--- config.mk ---
export PLATFORM = ihp-sg13g2
export DESIGN_NAME = gcm_rx_packer
export DESIGN_NICKNAME = d
export VERILOG_FILES = /design/src/rtl/gcm_pkg.sv /design/src/rtl/gcm_sync_fifo.sv /design/src/rtl/gcm_rx_packer.sv
export SDC_FILE = /design/constraint.sdc
export NUM_CORES = 1
export LEC_CHECK = 0
export ABC_CLOCK_PERIOD_IN_PS = 3350
export BUFFER_PORTS_ARGS = -buffer_cell sg13g2_buf_1
export CORE_UTILIZATION = 50
export CTS_BUF_LIST = sg13g2_buf_16
export DETAILED_ROUTE_END_ITERATION = 8
export PLACE_DENSITY_LB_ADDON = 0.3
export SYNTH_ARGS = -nofsm -noshare
export SYNTH_HDL_FRONTEND = slang
export SYNTH_SLANG_ARGS = --single-unit
--- constraint.sdc ---
create_clock -name clk -period 3.35 [get_ports clk]
set_input_delay 0.5025 -clock clk [delete_from_list [all_inputs] [get_ports clk]]
set_output_delay 0.5025 -clock clk [all_outputs]
set_load 0.05 [all_outputs]
--- src/rtl/gcm_pkg.sv ---
// Shared definitions for the AES-GCM datapath.
// Block/word geometry and the keep-to-byte-mask helper.
package gcm_pkg;

    localparam int BLOCK_W         = 128;
    localparam int WORD_W          = 32;
    localparam int WORDS_PER_BLOCK = BLOCK_W / WORD_W;
    localparam int SLOT_W          = $clog2(WORDS_PER_BLOCK);
    localparam int KEEP_W          = WORD_W / 8;

    typedef logic [BLOCK_W-1:0] block_t;
    typedef logic [WORD_W-1:0]  word_t;
    typedef logic [SLOT_W-1:0]  slot_t;
    typedef logic [KEEP_W-1:0]  keep_t;

    // keep[KEEP_W-1] governs the most significant byte of the word
    function automatic word_t keep_to_mask(input keep_t keep);
        word_t m;
        m = '0;
        for (int b = 0; b < KEEP_W; b++) begin
            m[8*b +: 8] = {8{keep[b]}};
        end
        return m;
    endfunction

endpackage

--- src/rtl/gcm_sync_fifo.sv ---
// Synchronous first-word-fall-through FIFO with wrap-bit pointers.
// Storage is not reset; the output is forced to zero when empty.
module gcm_sync_fifo #(
    parameter int WIDTH = 128,
    parameter int DEPTH = 4
) (
    input  logic                     clk,
    input  logic                     rst,
    input  logic                     i_push,
    input  logic [WIDTH-1:0]         i_data,
    input  logic                     i_pop,
    output logic                     o_full,
    output logic                     o_empty,
    output logic [$clog2(DEPTH):0]   o_level,
    output logic [WIDTH-1:0]         o_data
);

    localparam int AW = $clog2(DEPTH);

    logic [AW:0]      r_wptr;
    logic [AW:0]      r_rptr;
    logic [WIDTH-1:0] r_mem [DEPTH];

    logic w_push;
    logic w_pop;

    assign o_empty = (r_wptr == r_rptr);
    assign o_full  = (r_wptr[AW] != r_rptr[AW]) &&
                     (r_wptr[AW-1:0] == r_rptr[AW-1:0]);
    assign o_level = r_wptr - r_rptr;
    assign o_data  = o_empty ? '0 : r_mem[r_rptr[AW-1:0]];

    assign w_push = i_push && !o_full;
    assign w_pop  = i_pop && !o_empty;

    always_ff @(posedge clk) begin
        if (rst) begin
            r_wptr <= '0;
            r_rptr <= '0;
        end else begin
            if (w_push) r_wptr <= r_wptr + 1'b1;
            if (w_pop)  r_rptr <= r_rptr + 1'b1;
        end
    end

    always_ff @(posedge clk) begin
        if (w_push) r_mem[r_wptr[AW-1:0]] <= i_data;
    end

endmodule

--- src/rtl/gcm_rx_packer.sv ---
// Packs a 32-bit word stream big-endian into 128-bit blocks and
// queues them for the encryptor's receive side.
module gcm_rx_packer
    import gcm_pkg::*;
#(
    parameter int DEPTH = 4
) (
    input  logic                   clk,
    input  logic                   rst,
    input  logic                   inValid,
    input  logic [WORD_W-1:0]      inData,
    input  logic [KEEP_W-1:0]      inKeep,
    input  logic                   inLast,
    output logic                   inReady,
    output logic                   rxEmpty,
    output logic [BLOCK_W-1:0]     rxData,
    input  logic                   rxPop,
    output logic [$clog2(DEPTH):0] level
);

    localparam slot_t LAST_SLOT = slot_t'(WORDS_PER_BLOCK - 1);

    slot_t  r_slot;
    block_t r_acc;

    word_t  w_word;
    block_t w_block;
    logic   w_last_slot;
    logic   w_commit_pending;
    logic   w_accept;
    logic   w_commit;
    logic   w_full;

    assign w_word = inLast ? (inData & keep_to_mask(inKeep)) : inData;

    // Unfilled slots in r_acc are already zero, so early commits pad
    always_comb begin
        w_block = r_acc;
        unique case (r_slot)
            2'd0: w_block[127:96] = w_word;
            2'd1: w_block[95:64]  = w_word;
            2'd2: w_block[63:32]  = w_word;
            2'd3: w_block[31:0]   = w_word;
        endcase
    end

    assign w_last_slot      = (r_slot == LAST_SLOT);
    assign w_commit_pending = w_last_slot || (inValid && inLast);
    assign inReady          = !(w_commit_pending && w_full);
    assign w_accept         = inValid && inReady;
    assign w_commit         = w_accept && (w_last_slot || inLast);

    always_ff @(posedge clk) begin
        if (rst) begin
            r_slot <= '0;
            r_acc  <= '0;
        end else if (w_commit) begin
            r_slot <= '0;
            r_acc  <= '0;
        end else if (w_accept) begin
            r_slot <= r_slot + 1'b1;
            r_acc  <= w_block;
        end
    end

    gcm_sync_fifo #(
        .WIDTH (BLOCK_W),
        .DEPTH (DEPTH)
    ) u_fifo (
        .clk     (clk),
        .rst     (rst),
        .i_push  (w_commit),
        .i_data  (w_block),
        .i_pop   (rxPop),
        .o_full  (w_full),
        .o_empty (rxEmpty),
        .o_level (level),
        .o_data  (rxData)
    );

endmodule

--- ihp-sg13g2_excerpts/config.mk ---
# Excerpt of ihp-sg13g2/config.mk
# The design's config.mk overrides what is set with ?=.
export DONT_USE_CELLS += \
sg13g2_lgcp_1 \
sg13g2_sighold \
sg13g2_slgcp_1 \
sg13g2_dfrbp_2
export CORE_MARGIN ?= 17.5
export PLACE_DENSITY ?= 0.65
export MIN_ROUTING_LAYER    ?= Metal2
export MAX_ROUTING_LAYER    ?= Metal5
--- ihp-sg13g2_excerpts/tech.lef ---
# Excerpt of ihp-sg13g2/lef/sg13g2_tech.lef
LAYER Metal1
  TYPE ROUTING ;
  DIRECTION HORIZONTAL ;
  PITCH 0.42 ;
  WIDTH 0.16 ;
END Metal1
LAYER Metal2
  TYPE ROUTING ;
  DIRECTION VERTICAL ;
  PITCH 0.48 ;
  WIDTH 0.20 ;
END Metal2
LAYER Metal3
  TYPE ROUTING ;
  DIRECTION HORIZONTAL ;
  PITCH 0.42 ;
  WIDTH 0.20 ;
END Metal3
LAYER Metal4
  TYPE ROUTING ;
  DIRECTION VERTICAL ;
  PITCH 0.48 ;
  WIDTH 0.20 ;
END Metal4
LAYER Metal5
  TYPE ROUTING ;
  DIRECTION HORIZONTAL ;
  PITCH 0.42 ;
  WIDTH 0.20 ;
END Metal5
# Excerpt of ihp-sg13g2/lef/sg13g2_stdcell.lef
SITE CoreSite
  CLASS CORE ;
  SIZE 0.48 BY 3.78 ;
END CoreSite
--- ihp-sg13g2_excerpts/setRC.tcl ---
# Excerpt of ihp-sg13g2/setRC.tcl
# kohm/um and pF/um, for estimates until the routed wires are extracted.
set_layer_rc -layer Metal2 -resistance 2.53519E-03 -capacitance 1.69121E-04
set_layer_rc -layer Metal3 -resistance 1.54329E-03 -capacitance 1.82832E-04
set_layer_rc -layer Metal4 -resistance 6.31424E-04 -capacitance 1.66454E-04
set_layer_rc -layer Metal5 -resistance 6.84051E-04 -capacitance 8.57431E-05
set_wire_rc -signal -resistance 2.07259E-03 -capacitance 1.73072E-04
set_wire_rc -clock -resistance 2.48603E-03 -capacitance 1.44812E-04
--- ihp-sg13g2_excerpts/cells.lib ---
/* An excerpt, not the whole library; the values are those that the flow read. Cells: for some kinds
   of gate, the type with the most total area after synthesis of run 1. Some cells of the worst
   setup path after synthesis of run 1 are included. Some of that path's arcs have their delay
   table, in full. The other tables are samples, cut to their first index points. Other cells,
   attributes and tables are omitted. */
/* ihp-sg13g2/lib/sg13g2_stdcell_typ_1p20V_25C.lib */
library (sg13g2_stdcell_typ_1p20V_25C) {
  delay_model : table_lookup;
  capacitive_load_unit (1,pf);
  leakage_power_unit : "1pW";
  time_unit : "1ns";
  voltage_unit : "1V";
  input_threshold_pct_fall : 50;
  input_threshold_pct_rise : 50;
  nom_temperature : 25;
  nom_voltage : 1.2;
  output_threshold_pct_fall : 50;
  output_threshold_pct_rise : 50;
  slew_lower_threshold_pct_fall : 20;
  slew_lower_threshold_pct_rise : 20;
  slew_upper_threshold_pct_fall : 80;
  slew_upper_threshold_pct_rise : 80;
  operating_conditions (sg13g2_stdcell_typ_1p20V_25C) {
    process : 1;
    temperature : 25;
    voltage : 1.2;
  }
  power_lut_template (POWER_7x7ds1) {
    variable_1 : input_transition_time;
    variable_2 : total_output_net_capacitance;
  }
  lu_table_template (TIMING_DELAY_7x7ds1) {
    variable_1 : input_net_transition;
    variable_2 : total_output_net_capacitance;
  }
  power_lut_template (passive_POWER_7x1ds1) {
    variable_1 : input_transition_time;
  }
  cell (sg13g2_a21o_1) {
    area : 12.7008;
    cell_leakage_power : 158.296;
    pin (X) {
      direction : "output";
      function : "((A1*A2)+B1)";
    }
    pin (A1) {
      direction : "input";
      capacitance : 0.00271758;
      rise_capacitance : 0.00270998;
      fall_capacitance : 0.00272519;
    }
    pin (A2) {
      direction : "input";
      capacitance : 0.00280734;
      rise_capacitance : 0.00285139;
      fall_capacitance : 0.00276328;
    }
    pin (B1) {
      direction : "input";
      capacitance : 0.00263163;
      rise_capacitance : 0.00269596;
      fall_capacitance : 0.00256731;
    }
  }
  cell (sg13g2_buf_16) {
    area : 45.36;
    cell_leakage_power : 1385.39;
    pin (X) {
      direction : "output";
      function : "A";
    }
    pin (A) {
      direction : "input";
      capacitance : 0.0170499;
      rise_capacitance : 0.0173358;
      fall_capacitance : 0.016764;
    }
  }
  cell (sg13g2_buf_2) {
    area : 9.072;
    pin (X) {
      direction : "output";
      function : "A";
      timing () {
        related_pin : "A";
        timing_sense : positive_unate;
        timing_type : combinational;
        cell_rise (TIMING_DELAY_7x7ds1) {
          index_1 ("0.0186, 0.0966, 0.174, 0.3294, 0.6408, 1.263, 2.5074");
          index_2 ("0.001, 0.0468, 0.078, 0.1296, 0.216, 0.36, 0.6");
          values ( \
            "0.0560683, 0.126202, 0.169967, 0.241918, 0.362315, 0.562233, 0.895548", \
            "0.0935084, 0.164723, 0.20844, 0.280341, 0.400506, 0.601202, 0.934418", \
            "0.117733, 0.190429, 0.234213, 0.306203, 0.42641, 0.626761, 0.960431", \
            "0.152792, 0.229717, 0.272788, 0.344359, 0.46425, 0.664215, 0.997503", \
            "0.200937, 0.287749, 0.330368, 0.401223, 0.520785, 0.719891, 1.05289", \
            "0.26609, 0.368462, 0.411913, 0.48229, 0.601108, 0.800279, 1.13212", \
            "0.354724, 0.48041, 0.528316, 0.600564, 0.719995, 0.917843, 1.24889" \
          );
        }
      }
    }
    pin (A) {
      direction : "input";
      capacitance : 0.00261926;
      rise_capacitance : 0.002663;
      fall_capacitance : 0.00257552;
    }
  }
  cell (sg13g2_dfrbpq_1) {
    area : 48.9888;
    cell_leakage_power : 510.516;
    pin (Q) {
      direction : "output";
      function : "IQ";
      timing () {
        related_pin : "CLK";
        timing_sense : non_unate;
        timing_type : rising_edge;
        cell_rise (TIMING_DELAY_7x7ds1) {
          index_1 ("0.0186, 0.0966, 0.174, 0.3294, 0.6408, 1.263, 2.5074");
          index_2 ("0.001, 0.0234, 0.039, 0.0648, 0.108, 0.18, 0.3");
          values ( \
            "0.156312, 0.221556, 0.264872, 0.336742, 0.456284, 0.655461, 0.98727", \
            "0.193883, 0.259702, 0.303134, 0.374646, 0.494267, 0.693571, 1.02603", \
            "0.219552, 0.28525, 0.328671, 0.400172, 0.519756, 0.718981, 1.05283", \
            "0.258003, 0.323679, 0.367198, 0.438686, 0.558207, 0.75734, 1.0894", \
            "0.313349, 0.378983, 0.422406, 0.494019, 0.613563, 0.812697, 1.14462", \
            "0.389671, 0.455303, 0.498808, 0.570266, 0.689911, 0.889149, 1.22102", \
            "0.492522, 0.55849, 0.601935, 0.673454, 0.793027, 0.992345, 1.32417" \
          );
        }
      }
    }
    pin (CLK) {
      direction : "input";
      capacitance : 0.00276968;
      rise_capacitance : 0.00296935;
      fall_capacitance : 0.00253673;
      internal_power () {
        rise_power (passive_POWER_7x1ds1) {
          index_1 ("0.0186, 0.0966");
          values ( \
            "0.0110468, 0.0106605" \
          );
        }
      }
    }
    pin (D) {
      direction : "input";
      capacitance : 0.00141962;
      rise_capacitance : 0.00140953;
      fall_capacitance : 0.00142972;
    }
    pin (RESET_B) {
      direction : "input";
      capacitance : 0.00508666;
      rise_capacitance : 0.00509659;
      fall_capacitance : 0.00507838;
    }
    ff (IQ,IQN) {
      clear : "RESET_B'";
      clocked_on : "CLK";
      next_state : "D";
    }
  }
  cell (sg13g2_mux2_1) {
    area : 18.144;
    cell_leakage_power : 246.339;
    pin (X) {
      direction : "output";
      function : "(!S*A0)+(S*A1)";
      internal_power () {
        related_pin : "S";
        rise_power (POWER_7x7ds1) {
          index_1 ("0.0186, 0.0966, 0.174");
          index_2 ("0.001, 0.0234");
          values ( \
            "0.00907677, 0.00945737", \
            "0.00898543, 0.00934673", \
            "0.00895423, 0.00924473" \
          );
        }
      }
    }
    pin (A0) {
      direction : "input";
      capacitance : 0.00278055;
      rise_capacitance : 0.00282301;
      fall_capacitance : 0.00273808;
    }
    pin (A1) {
      direction : "input";
      capacitance : 0.00288461;
      rise_capacitance : 0.0029269;
      fall_capacitance : 0.00284232;
    }
    pin (S) {
      direction : "input";
      capacitance : 0.00505031;
      rise_capacitance : 0.00509659;
      fall_capacitance : 0.00500403;
    }
  }
  cell (sg13g2_nand2_1) {
    area : 7.2576;
    cell_leakage_power : 81.2456;
    pin (Y) {
      direction : "output";
      function : "!(A*B)";
    }
    pin (A) {
      direction : "input";
      capacitance : 0.00288593;
      rise_capacitance : 0.00292764;
      fall_capacitance : 0.00284422;
    }
    pin (B) {
      direction : "input";
      capacitance : 0.00297812;
      rise_capacitance : 0.00309603;
      fall_capacitance : 0.0028602;
    }
  }
}
The excerpt's cells in the synthesized netlist of run 1
Cells by type: dfrbpq_1 (number 650, area 31842.7 µm²); mux2_1 (number 517, area 9380.4 µm²); buf_16 (number 45, area 2041.2 µm²); nand2_1 (number 260, area 1887.0 µm²); a21o_1 (number 98, area 1244.7 µm²); buf_2 (number 65, area 589.7 µm²); types not in the excerpt (23) (number 762, area 10882.7 µm²); all cells (number 2397, area 57868.4 µm²).

Slew, load and delay along the worst setup path after synthesis of run 1
OpenSTA, ideal clock, no wires.

Path kind: reg-to-output. Launch clock arrival: 0.0000 ns.

Arcs: dfrbpq_1 (timing arc CLK to Q, edge in and out rise to rise, input slew 0.0000 ns, load capacitance 0.0023 pF, cell delay 0.1511 ns); buf_1 (timing arc A to X, edge in and out rise to rise, input slew 0.0221 ns, load capacitance 0.0095 pF, cell delay 0.0762 ns); buf_2 (timing arc A to X, edge in and out rise to rise, input slew 0.0488 ns, load capacitance 0.0840 pF, cell delay 0.1932 ns); buf_2 (timing arc A to X, edge in and out rise to rise, input slew 0.1792 ns, load capacitance 0.0983 pF, cell delay 0.2638 ns); mux4_1 (timing arc S0 to X, edge in and out rise to fall, input slew 0.2087 ns, load capacitance 0.0025 pF, cell delay 0.2733 ns); and2_1 (timing arc B to X, edge in and out fall to fall, input slew 0.0397 ns, load capacitance 0.0500 pF, cell delay 0.1877 ns).

Arrival: 1.1454 ns. Required time: 2.8475 ns. Setup slack: 1.7022 ns.

==> results of run 1 <==
## critical path, stage by stage (launching register included)
cell,delay (ns)
dfrbpq_1,0.42
buf_2,0.31
buf_1,0.37
mux4_1,0.35
and2_1,0.10
buf_1,0.18
## per-stage QoR
stage               utilization  instance area [um2]  worst slack [ns]
finish                    0.587                67100             0.764
global route              0.587                67100             0.606
CTS                       0.587                67100             0.686
detailed placement        0.541                61900              1.03
global placement          0.541                61900              1.06
floorplan                     -                62600              1.70
## cells by family after synthesis
kind of cell,count (synthesis),share of synthesized area
other,1,0.000125
AOI/OAI and AO/OA,271,0.0487
and+or+nand+nor,555,0.0802
DFF,650,0.550
buffers and inverters,269,0.0729
xor gates and xnor gates,6,0.00150
muxes,645,0.246
## power by group through the flow
stage / logic [W] / registers, W / clock network [W]
final: 0.00169 / 0.0112 / 0.00733
after global routing: 0.00181 / 0.0112 / 0.00764
after CTS: 0.00169 / 0.0112 / 0.00737
after detailed placement: 0.00167 / 0.0113 / 0
after global placement: 0.00166 / 0.0113 / 0
after floorplan: 0.00138 / 0.0112 / 0
## sequential cells by signal (all words and copies together), names as in the netlist, named ones only
register       flops
u_fifo.r_mem     512
r_acc            128
u_fifo.r_rptr      3
u_fifo.r_wptr      3
r_slot             2
## final timing paths
| check | cells past startpoint | slack (ns) | endpoint |
|---|---|---|---|
| setup / recovery | 5 | 0.76 | rxData[52] |
| hold / removal | 1 | 0.31 | r_acc[38] |
| setup reg to reg | 8 | 1.17 | u_fifo.r_mem[1][83] |
| hold reg to reg | 1 | 0.31 | r_acc[38] |
## per-layer routing
metal   part of all wire  vias up
Metal5            0.0012        -
Metal4             0.022        6
Metal1                 -    10400
Metal3              0.47      351
Metal2              0.51     9416
## layout make-up
class | count | area share
flip-flops and latches | 650 | 0.475
repair buffers | 447 | 0.0497
tie cells | 650 | 0.0703
multi-input cells | 1477 | 0.325
diodes | 1 | 0.0000811
clock buffers | 114 | 0.0771
inverters | 37 | 0.00303
## cells in the final DEF, fill, tap and decap left out
cell       Yosys  layout
a21o_1        98      98
a21oi_1      103     103
a22oi_1        1       1
and2_1       129     129
antennanp      0       1
buf_1         81     417
buf_16        45     114
buf_2         65      25
buf_4         19       4
buf_8         22       1
dfrbpq_1     650     650
inv_1         36      36
inv_2          1       1
mux2_1       517     517
mux4_1       128     128
nand2_1      260     260
nand2b_1       9       9
nand3_1      101     101
nand3b_1       1       1
nand4_1       35      35
nor2_1         8       8
nor2b_1        8       8
nor3_2         1       1
nor4_2         1       1
o21ai_1       69      69
or2_1          1       1
or3_2          1       1
tiehi          1     650
xnor2_1        5       5
xor2_1         1       1
==> out/qor.yml, run 1 <==
outcome:
  failed_checks: "max-fanout violations"
  outcome: "complete, but fails checks"
detailed_routing:
  drt-initial-drc-count: 1011
  routed_wl_um: 112000
  via_per_inst: 5.99
  metal2_length_um: 57200
  firstDrtPassIters: 5
  vias: 20200
  metal3_length_um: 52400
  wl_metal4_um: 2450
  antenna_left: 0
  drc_errors: 0
  wire_per_inst_um: 33.2
layout:
  n_fill_cell: 5535
  syn_to_final_growth_pct: 15.9
  multiInputGateArea_um2: 21800
  layout.cells.non_filler: 3376
  nets: 3403
  seq_area_um2: 31800
  drive_above_1_share: 0.0439
cts:
  path_clk_slew_ns: 0.03
  cts_sinks: 650
  ctsRootBufferMaster: "buf_16"
  clkLatencyLatePin_ns: 0.36
  cts_tree: "done"
  hold_buffers: 0
  cts_htree_levels: 4
  cts-resized-gates: 0
  cts_buffers: 99
  cts_setup_buffers: 0
  cts_buffer_depth: 3
floorplanning:
  initial_core_util: 0.506
  num_tap_cells: 0
  core_region_area_um2: 114000
  fp.dieH_um: 375
  ios: 174
  rows: 89
  die-area_um2: 141000
  die_w_um: 375
global_routing:
  grt_usage: 0.103
  grt_pass1_wl_um: 168000
  grt.busiest_layer: "Metal2"
  antenna_found_initial: 1
  grt_pass1_vias: 21700
  grt_use_metal4: 0.00196
  grt_overflow_total: 0
  metal2_usage: 0.240
  grt_max_degree: 17
  grt_util_metal3: 0.173
sta:
  slew_headroom: 0.799
  tightest_slew_ns: 0.504
  slew_viol_final: 0
  hold_viol_final: 0
  period_minus_slack_ns: 2.59
  finalSetupViolations: 0
  drv_fanout: 2
  skew_ns: 0.0227
  finalCritPeriodShare: 0.772
  holdWs_ns: 0.305
  tns_ns: 0
  rsz0062_at_grt: "no"
  fmax_mhz: 387
setup_path:
  path_max_fanout: 8
  critPathRequiredTime_ns: 2.85
  critPathCaptureType: "output pin"
  crit_arrival_ns: 2.08
  critPathLaunchType: "register"
  path_class: "reg -> out"
  r2r_start: "u_fifo.r_rptr[0]"
worst_hold_path:
  hp-start: "r_acc[38]"
  hold_path.class: "reg -> reg"
power_and_ir_drop:
  pwr-share-seq: 0.554
  p_int_w: 0.0168
  power.leakage_nw: 3410
  p_total_w: 0.0202
  pwr-share-comb: 0.083
  ir_drop_mv: 7.95
  p_per_area_nw_per_um2: 302
  swShare: 0.168
  clockPowerShare: 0.362
  p_switching_w: 0.00340
synth:
  avgSynthCellArea_um2: 24.1
  ys.flop_type: "dfrbpq_1"
  syn_inst: 2397
  synth_area_um2: 57900
  yosysMostFrequentCell: "dfrbpq_1"
  ys_ff_latch: 650
  ys_seq_area_frac: 0.550
  ys_warn_count: 1
  synth_area_leaders: "dfrbpq_1 55%, mux2_1 16%, mux4_1 8.4%"
  yosys.area.top_type: "dfrbpq_1"
  synth.distinct_cells: 29
  synth_common_cells: "650 x dfrbpq_1, 517 x mux2_1, 260 x nand2_1"
  synth_top_cell_area_share: 0.550
placement:
  dp_hpwl_um: 86300
  gp_congestion: 0.524
  io_buffers: 173
  dpl.cell_count: 3261
flow_run:
  cap_viol_max_count: 0
No activity file was read; power rests on OpenSTA's default activity.
==> run 2, diff against run 1 <==
--- a/config.mk
+++ b/config.mk
@@ -5,7 +5,7 @@
 export SDC_FILE = /design/constraint.sdc
 export NUM_CORES = 1
 export LEC_CHECK = 0
-export ABC_CLOCK_PERIOD_IN_PS = 3350
+export ABC_CLOCK_PERIOD_IN_PS = 2250
 export BUFFER_PORTS_ARGS = -buffer_cell sg13g2_buf_1
 export CORE_UTILIZATION = 50
 export CTS_BUF_LIST = sg13g2_buf_16
==> constraint.sdc (replaced) <==
create_clock -name clk -period 2.25 [get_ports clk]
set_input_delay 0.3375 -clock clk [delete_from_list [all_inputs] [get_ports clk]]
set_output_delay 0.3375 -clock clk [all_outputs]
set_load 0.05 [all_outputs]
==> run 2 against run 1 <==
Against the previous run: largest power group unchanged; the run still ends with max-fanout violations unresolved; final area grew 2.3%; non-clock buffer count increased by 31; combinational power grew 55%; sequential cell count stayed put; total power up 49%; clock skew fell by 0.0082 ns; critical path depth rose by 1.
==> out/qor.yml, run 2 (synthesis results as in run 1) <==
sta:
  layout_setup_ws_ns: 0.178
  tightest_slew_ns: 0.454
  hold_viol_final: 0
  slew_viol_final: 0
  rsz0062_at_grt: "no"
  fmax_mhz: 483
  tns_ns: 0
  period_minus_slack_ns: 2.07
  finalCritPeriodShare: 0.921
  finalSetupViolations: 0
  skew_ns: 0.0145
  drv_fanout: 1
  holdWs_ns: 0.256
  slew_headroom: 0.819
setup_path:
  critPathRequiredTime_ns: 1.91
  r2r_start: "u_fifo.r_rptr[0]"
  critPathLaunchType: "register"
  crit_chain: "xnor2_1 > buf_1 > inv_2 > nor3_2 > nand2b_1 > buf_1"
  startpoint: "u_fifo.r_rptr[0]"
  slowest_stage: "nand2b_1"
  slowest_delay_ns: 0.30
  cp-endpoint: "inReady"
  r2r_end: "u_fifo.r_mem[1][50]"
  path_max_fanout: 8
  r2r_slack_ns: 0.28
  reg2reg_depth: 8
  crit_arrival_ns: 1.73
  path_class: "reg -> out"
  critPathCaptureType: "output pin"
  crit_path_frequent_cell: "buf_1"
cts:
  cts_htree_levels: 4
  cts_buffer_depth: 3
  ctsRootBufferMaster: "buf_16"
  cts_buffers: 99
  hold_buffers: 0
  path_clk_slew_ns: 0.03
  clkLatencyLatePin_ns: 0.35
  cts_tree: "done"
  cts_sinks: 650
detailed_routing:
  routed_wl_um: 114000
  via_per_inst: 6.06
  wire_per_inst_um: 33.4
  drc_errors: 0
  vias: 20600
  antenna_left: 0
  firstDrtPassIters: 5
  drt-initial-drc-count: 1106
layout:
  fin_util: 0.600
  drive_above_1_share: 0.0760
  final_cell_mix: "650 x dfrbpq_1, 650 x tiehi, 517 x mux2_1"
  syn_to_final_growth_pct: 18.6
  layout.cells.non_filler: 3406
  seq_area_um2: 31800
  antennaDiodeCount: 0
  largest_register_ffs: 512
  multiInputGateArea_um2: 21800
  nets: 3434
  n_fill_cell: 5387
placement:
  dpl.cell_count: 3285
  dp_hpwl_um: 87000
  gp_congestion: 0.520
  io_buffers: 173
  pre_cts_slack_ns: 0.354
global_routing:
  grt_overflow_total: 0
  antenna_found_initial: 0
  grt_pass1_wl_um: 171000
  grt_pass1_vias: 22100
  grt_usage: 0.104
  grt_max_degree: 17
floorplanning:
  die_w_um: 375
  core_region_area_um2: 114000
  die-area_um2: 141000
  ios: 174
  num_tap_cells: 0
  rows: 89
  fp.dieH_um: 375
  initial_core_util: 0.506
power_and_ir_drop:
  p_int_w: 0.0251
  p_per_area_nw_per_um2: 440
  swShare: 0.169
  clockPowerShare: 0.361
  power.leakage_nw: 3370
  ir_drop_mv: 17.4
  p_switching_w: 0.00509
  pwr-share-seq: 0.552
  pwr-share-comb: 0.087
worst_hold_path:
  hold_path.class: "in -> reg"
outcome:
  outcome: "complete, but fails checks"
  failed_checks: "max-fanout violations"
flow_run:
  cap_viol_max_count: 0
run 2: cell count changes in the layout (fill, tap and decap cells not counted), sizes merged:
cell / before / now
buf: 561 / 592
antennanp: 1 / 0
run 2: worst min path at each step:
stage / cells after the start / end / slack, ns / startpoint
after global placement: 2 / r_acc[7] / 0.29 / r_acc[7]
after floorplan: 2 / r_acc[0] / 0.28 / r_acc[0]
after detailed placement: 2 / r_acc[9] / 0.30 / r_acc[9]
final: 2 / r_slot[1] / 0.26 / rst
after CTS: 2 / r_slot[1] / 0.19 / rst
after global routing: 2 / u_fifo.r_wptr[0] / 0.20 / rst
run 2: per-stage QoR:
step / power [W] / instance area [um2]
after global routing: 0.0309 / 68600
after floorplan: 0.0188 / 62600
after CTS: 0.0303 / 68600
after global placement: 0.0193 / 63400
after detailed placement: 0.0194 / 63400
final: 0.0302 / 68600
run 2: power groups by stage:
stage | combinational [W] | clock (W) | sequential [W]
after floorplan | 0.00205 | 0 | 0.0167
after global placement | 0.00255 | 0 | 0.0168
after detailed placement | 0.00258 | 0 | 0.0168
after CTS | 0.00260 | 0.0110 | 0.0167
after global routing | 0.00280 | 0.0114 | 0.0167
final | 0.00262 | 0.0109 | 0.0167
run 2: layer usage:
layer / wire [um] / part of all wire / up-vias / global-route usage
Metal2: 58700 / 0.52 / 9685 / 0.249
Metal5: 576 / 0.0051 / - / 0.00130
Metal3: 51700 / 0.45 / 427 / 0.172
Metal4: 2790 / 0.025 / 19 / 0.00116
Metal1: - / - / 10500 / -
run 2: critical path, delay by kind of cell, from the launching register on:
family	cells	cell delay [ns]
XOR/XNOR	1	0.18
buffers and inverters	3	0.39
flip-flops	1	0.26
AND/OR/NAND/NOR	2	0.56
run 2: area by class of cell:
class	count	area share
clock buffer	114	0.0753
inverter	37	0.00296
multi-input combinational	1477	0.318
sequential	650	0.464
tie	650	0.0687
timing repair buffer	478	0.0714
run 2: repair_timing:
action / 4_1_cts / 5_1_grt
pin swaps: 1 / 2
endpoints found under the hold margin: 0 / 0
setup buffers: 2 / 5
gates cloned: 0 / 0
endpoints found under the setup margin: 14 / 52
gates resized for setup: 0 / 8
==> run 3, diff against run 2 <==
--- a/config.mk
+++ b/config.mk
@@ -7,8 +7,10 @@
 export LEC_CHECK = 0
 export ABC_CLOCK_PERIOD_IN_PS = 2250
 export BUFFER_PORTS_ARGS = -buffer_cell sg13g2_buf_1
+export CORE_ASPECT_RATIO = 0.6
 export CORE_UTILIZATION = 50
 export CTS_BUF_LIST = sg13g2_buf_16
+export CTS_CLUSTER_DIAMETER = 150
 export DETAILED_ROUTE_END_ITERATION = 8
 export PLACE_DENSITY_LB_ADDON = 0.3
 export SYNTH_ARGS = -nofsm -noshare
==> run 3 against run 2 <==
Against the previous run: the flow still finishes with violations (max-fanout violations); combinational power rose by 2%; sequential share of layout area barely moved; register-to-register slack improved by 0.15 ns; clock power barely moved; fmax fell by 0.61%; critical endpoint is now rxData[79]; largest power group unchanged; highest routed layer unchanged.
==> out/qor.yml, run 3 (synthesis results as in run 1) <==
outcome:
  outcome: "complete, but fails checks"
  failed_checks: "max-fanout violations"
sta:
  hold_viol_final: 0
  period_minus_slack_ns: 2.08
  layout_setup_ws_ns: 0.165
  holdWs_ns: 0.247
  skew_ns: 0.00924
  finalSetupViolations: 0
  tns_ns: 0
  fmax_mhz: 480
  finalCritPeriodShare: 0.927
  tightest_slew_ns: 0.567
  slew_viol_final: 0
  rsz0062_at_grt: "no"
  drv_fanout: 1
  slew_headroom: 0.774
global_routing:
  grt_use_metal4: 0.00488
  grt.busiest_layer: "Metal2"
  grt_usage: 0.104
  grt_pass1_vias: 22200
  grt_overflow_total: 0
  grt_max_degree: 17
  grt_pass1_wl_um: 171000
  antenna_found_initial: 2
  metal2_usage: 0.232
  grt_util_metal3: 0.183
setup_path:
  path_max_fanout: 8
  path_delay_family: "buffers and inverters"
  reg2reg_depth: 7
  crit_path_frequent_cell: "buf_8"
  path_class: "reg -> out"
  crit_chain: "buf_8 > buf_2 > buf_4 > mux4_1 > and2_1 > buf_8"
  critPathRequiredTime_ns: 1.91
  crit_arrival_ns: 1.75
  r2r_start: "u_fifo.r_rptr[0]"
  slowest_stage: "dfrbpq_1"
  path_buf_inv: 4
  critPathCaptureType: "output pin"
  cp.depth: 6
  critPathLaunchType: "register"
  slowest_delay_ns: 0.32
detailed_routing:
  drc_errors: 0
  drt-initial-drc-count: 1035
  antenna_left: 0
  wire_per_inst_um: 33.8
  routed_wl_um: 115000
  via_per_inst: 6.03
  firstDrtPassIters: 6
  vias: 20500
placement:
  dpl.cell_count: 3283
  pre_cts_slack_ns: 0.357
  gp_congestion: 0.472
  io_buffers: 173
  dp_hpwl_um: 88700
floorplanning:
  die_w_um: 474
  die-area_um2: 142000
  core_region_area_um2: 114000
  fp.dieH_um: 299
  num_tap_cells: 0
  rows: 69
  initial_core_util: 0.506
  ios: 174
power_and_ir_drop:
  p_per_area_nw_per_um2: 442
  ir_drop_mv: 8.79
  power.leakage_nw: 3380
  p_total_w: 0.0303
layout:
  n_fill_cell: 5434
  antennaDiodeCount: 0
  syn_to_final_growth_pct: 18.5
  layout.cells.non_filler: 3397
  drive_above_1_share: 0.0762
  largest_register_ffs: 512
  final_cell_mix: "650 x dfrbpq_1, 650 x tiehi, 517 x mux2_1"
  nets: 3425
cts:
  cts_tree: "done"
  cts_buffers: 99
  cts_buffer_depth: 3
  cts-resized-gates: 0
  cts_htree_levels: 4
  ctsRootBufferMaster: "buf_16"
  cts_sinks: 650
  path_clk_slew_ns: 0.02
  hold_buffers: 0
  cts_setup_buffers: 0
  clkLatencyLatePin_ns: 0.34
worst_hold_path:
  hold_depth: 2
  hold_path.class: "in -> reg"
  hp-start: "rst"
flow_run:
  cap_viol_max_count: 0
[run 3: worst paths after layout]
path                                             to  slack (ns)
worst max-delay path                     rxData[79]        0.17
worst min-delay path                      r_slot[1]        0.25
worst max register to register  u_fifo.r_mem[1][50]        0.43
worst min register to register            r_acc[10]        0.30
[run 3: per-stage QoR]
step,instance area (um2),utilization
finish,68600,0.599
global route,68600,0.599
CTS,68600,0.599
detailed placement,63400,0.554
global placement,63400,0.554
floorplan,62600,-
[run 3: per-layer routing]
metal	wire length [um]	part of all wire	up-vias
Metal4	4120	0.036	2
Metal1	-	-	10500
Metal3	54800	0.48	498
Metal2	55800	0.49	9531
Metal5	5	0.000044	-
[run 3: area by class of cell]
cell class              count  area (um2)  area share
flip-flops and latches    650       31800       0.464
multi-input cells        1477       21800       0.318
clock buffers             114        5170      0.0754
repair buffers            469        4840      0.0706
tie cells                 650        4720      0.0688
inverters                  37         203     0.00296
[run 3: worst reg2reg max path: stages (launching register included)]
cell and delay, ns:
dfrbpq_1 0.25, xnor2_1 0.18, inv_2 0.06, nor3_2 0.26, or3_2 0.30, buf_2 0.21, buf_1 0.23, mux2_1 0.21
[run 3: where the power goes]
group	internal, W	switching [W]
sequential	0.0165	0.000214
combinational	0.00136	0.00131
clock	0.00734	0.00360
total	0.0252	0.00513
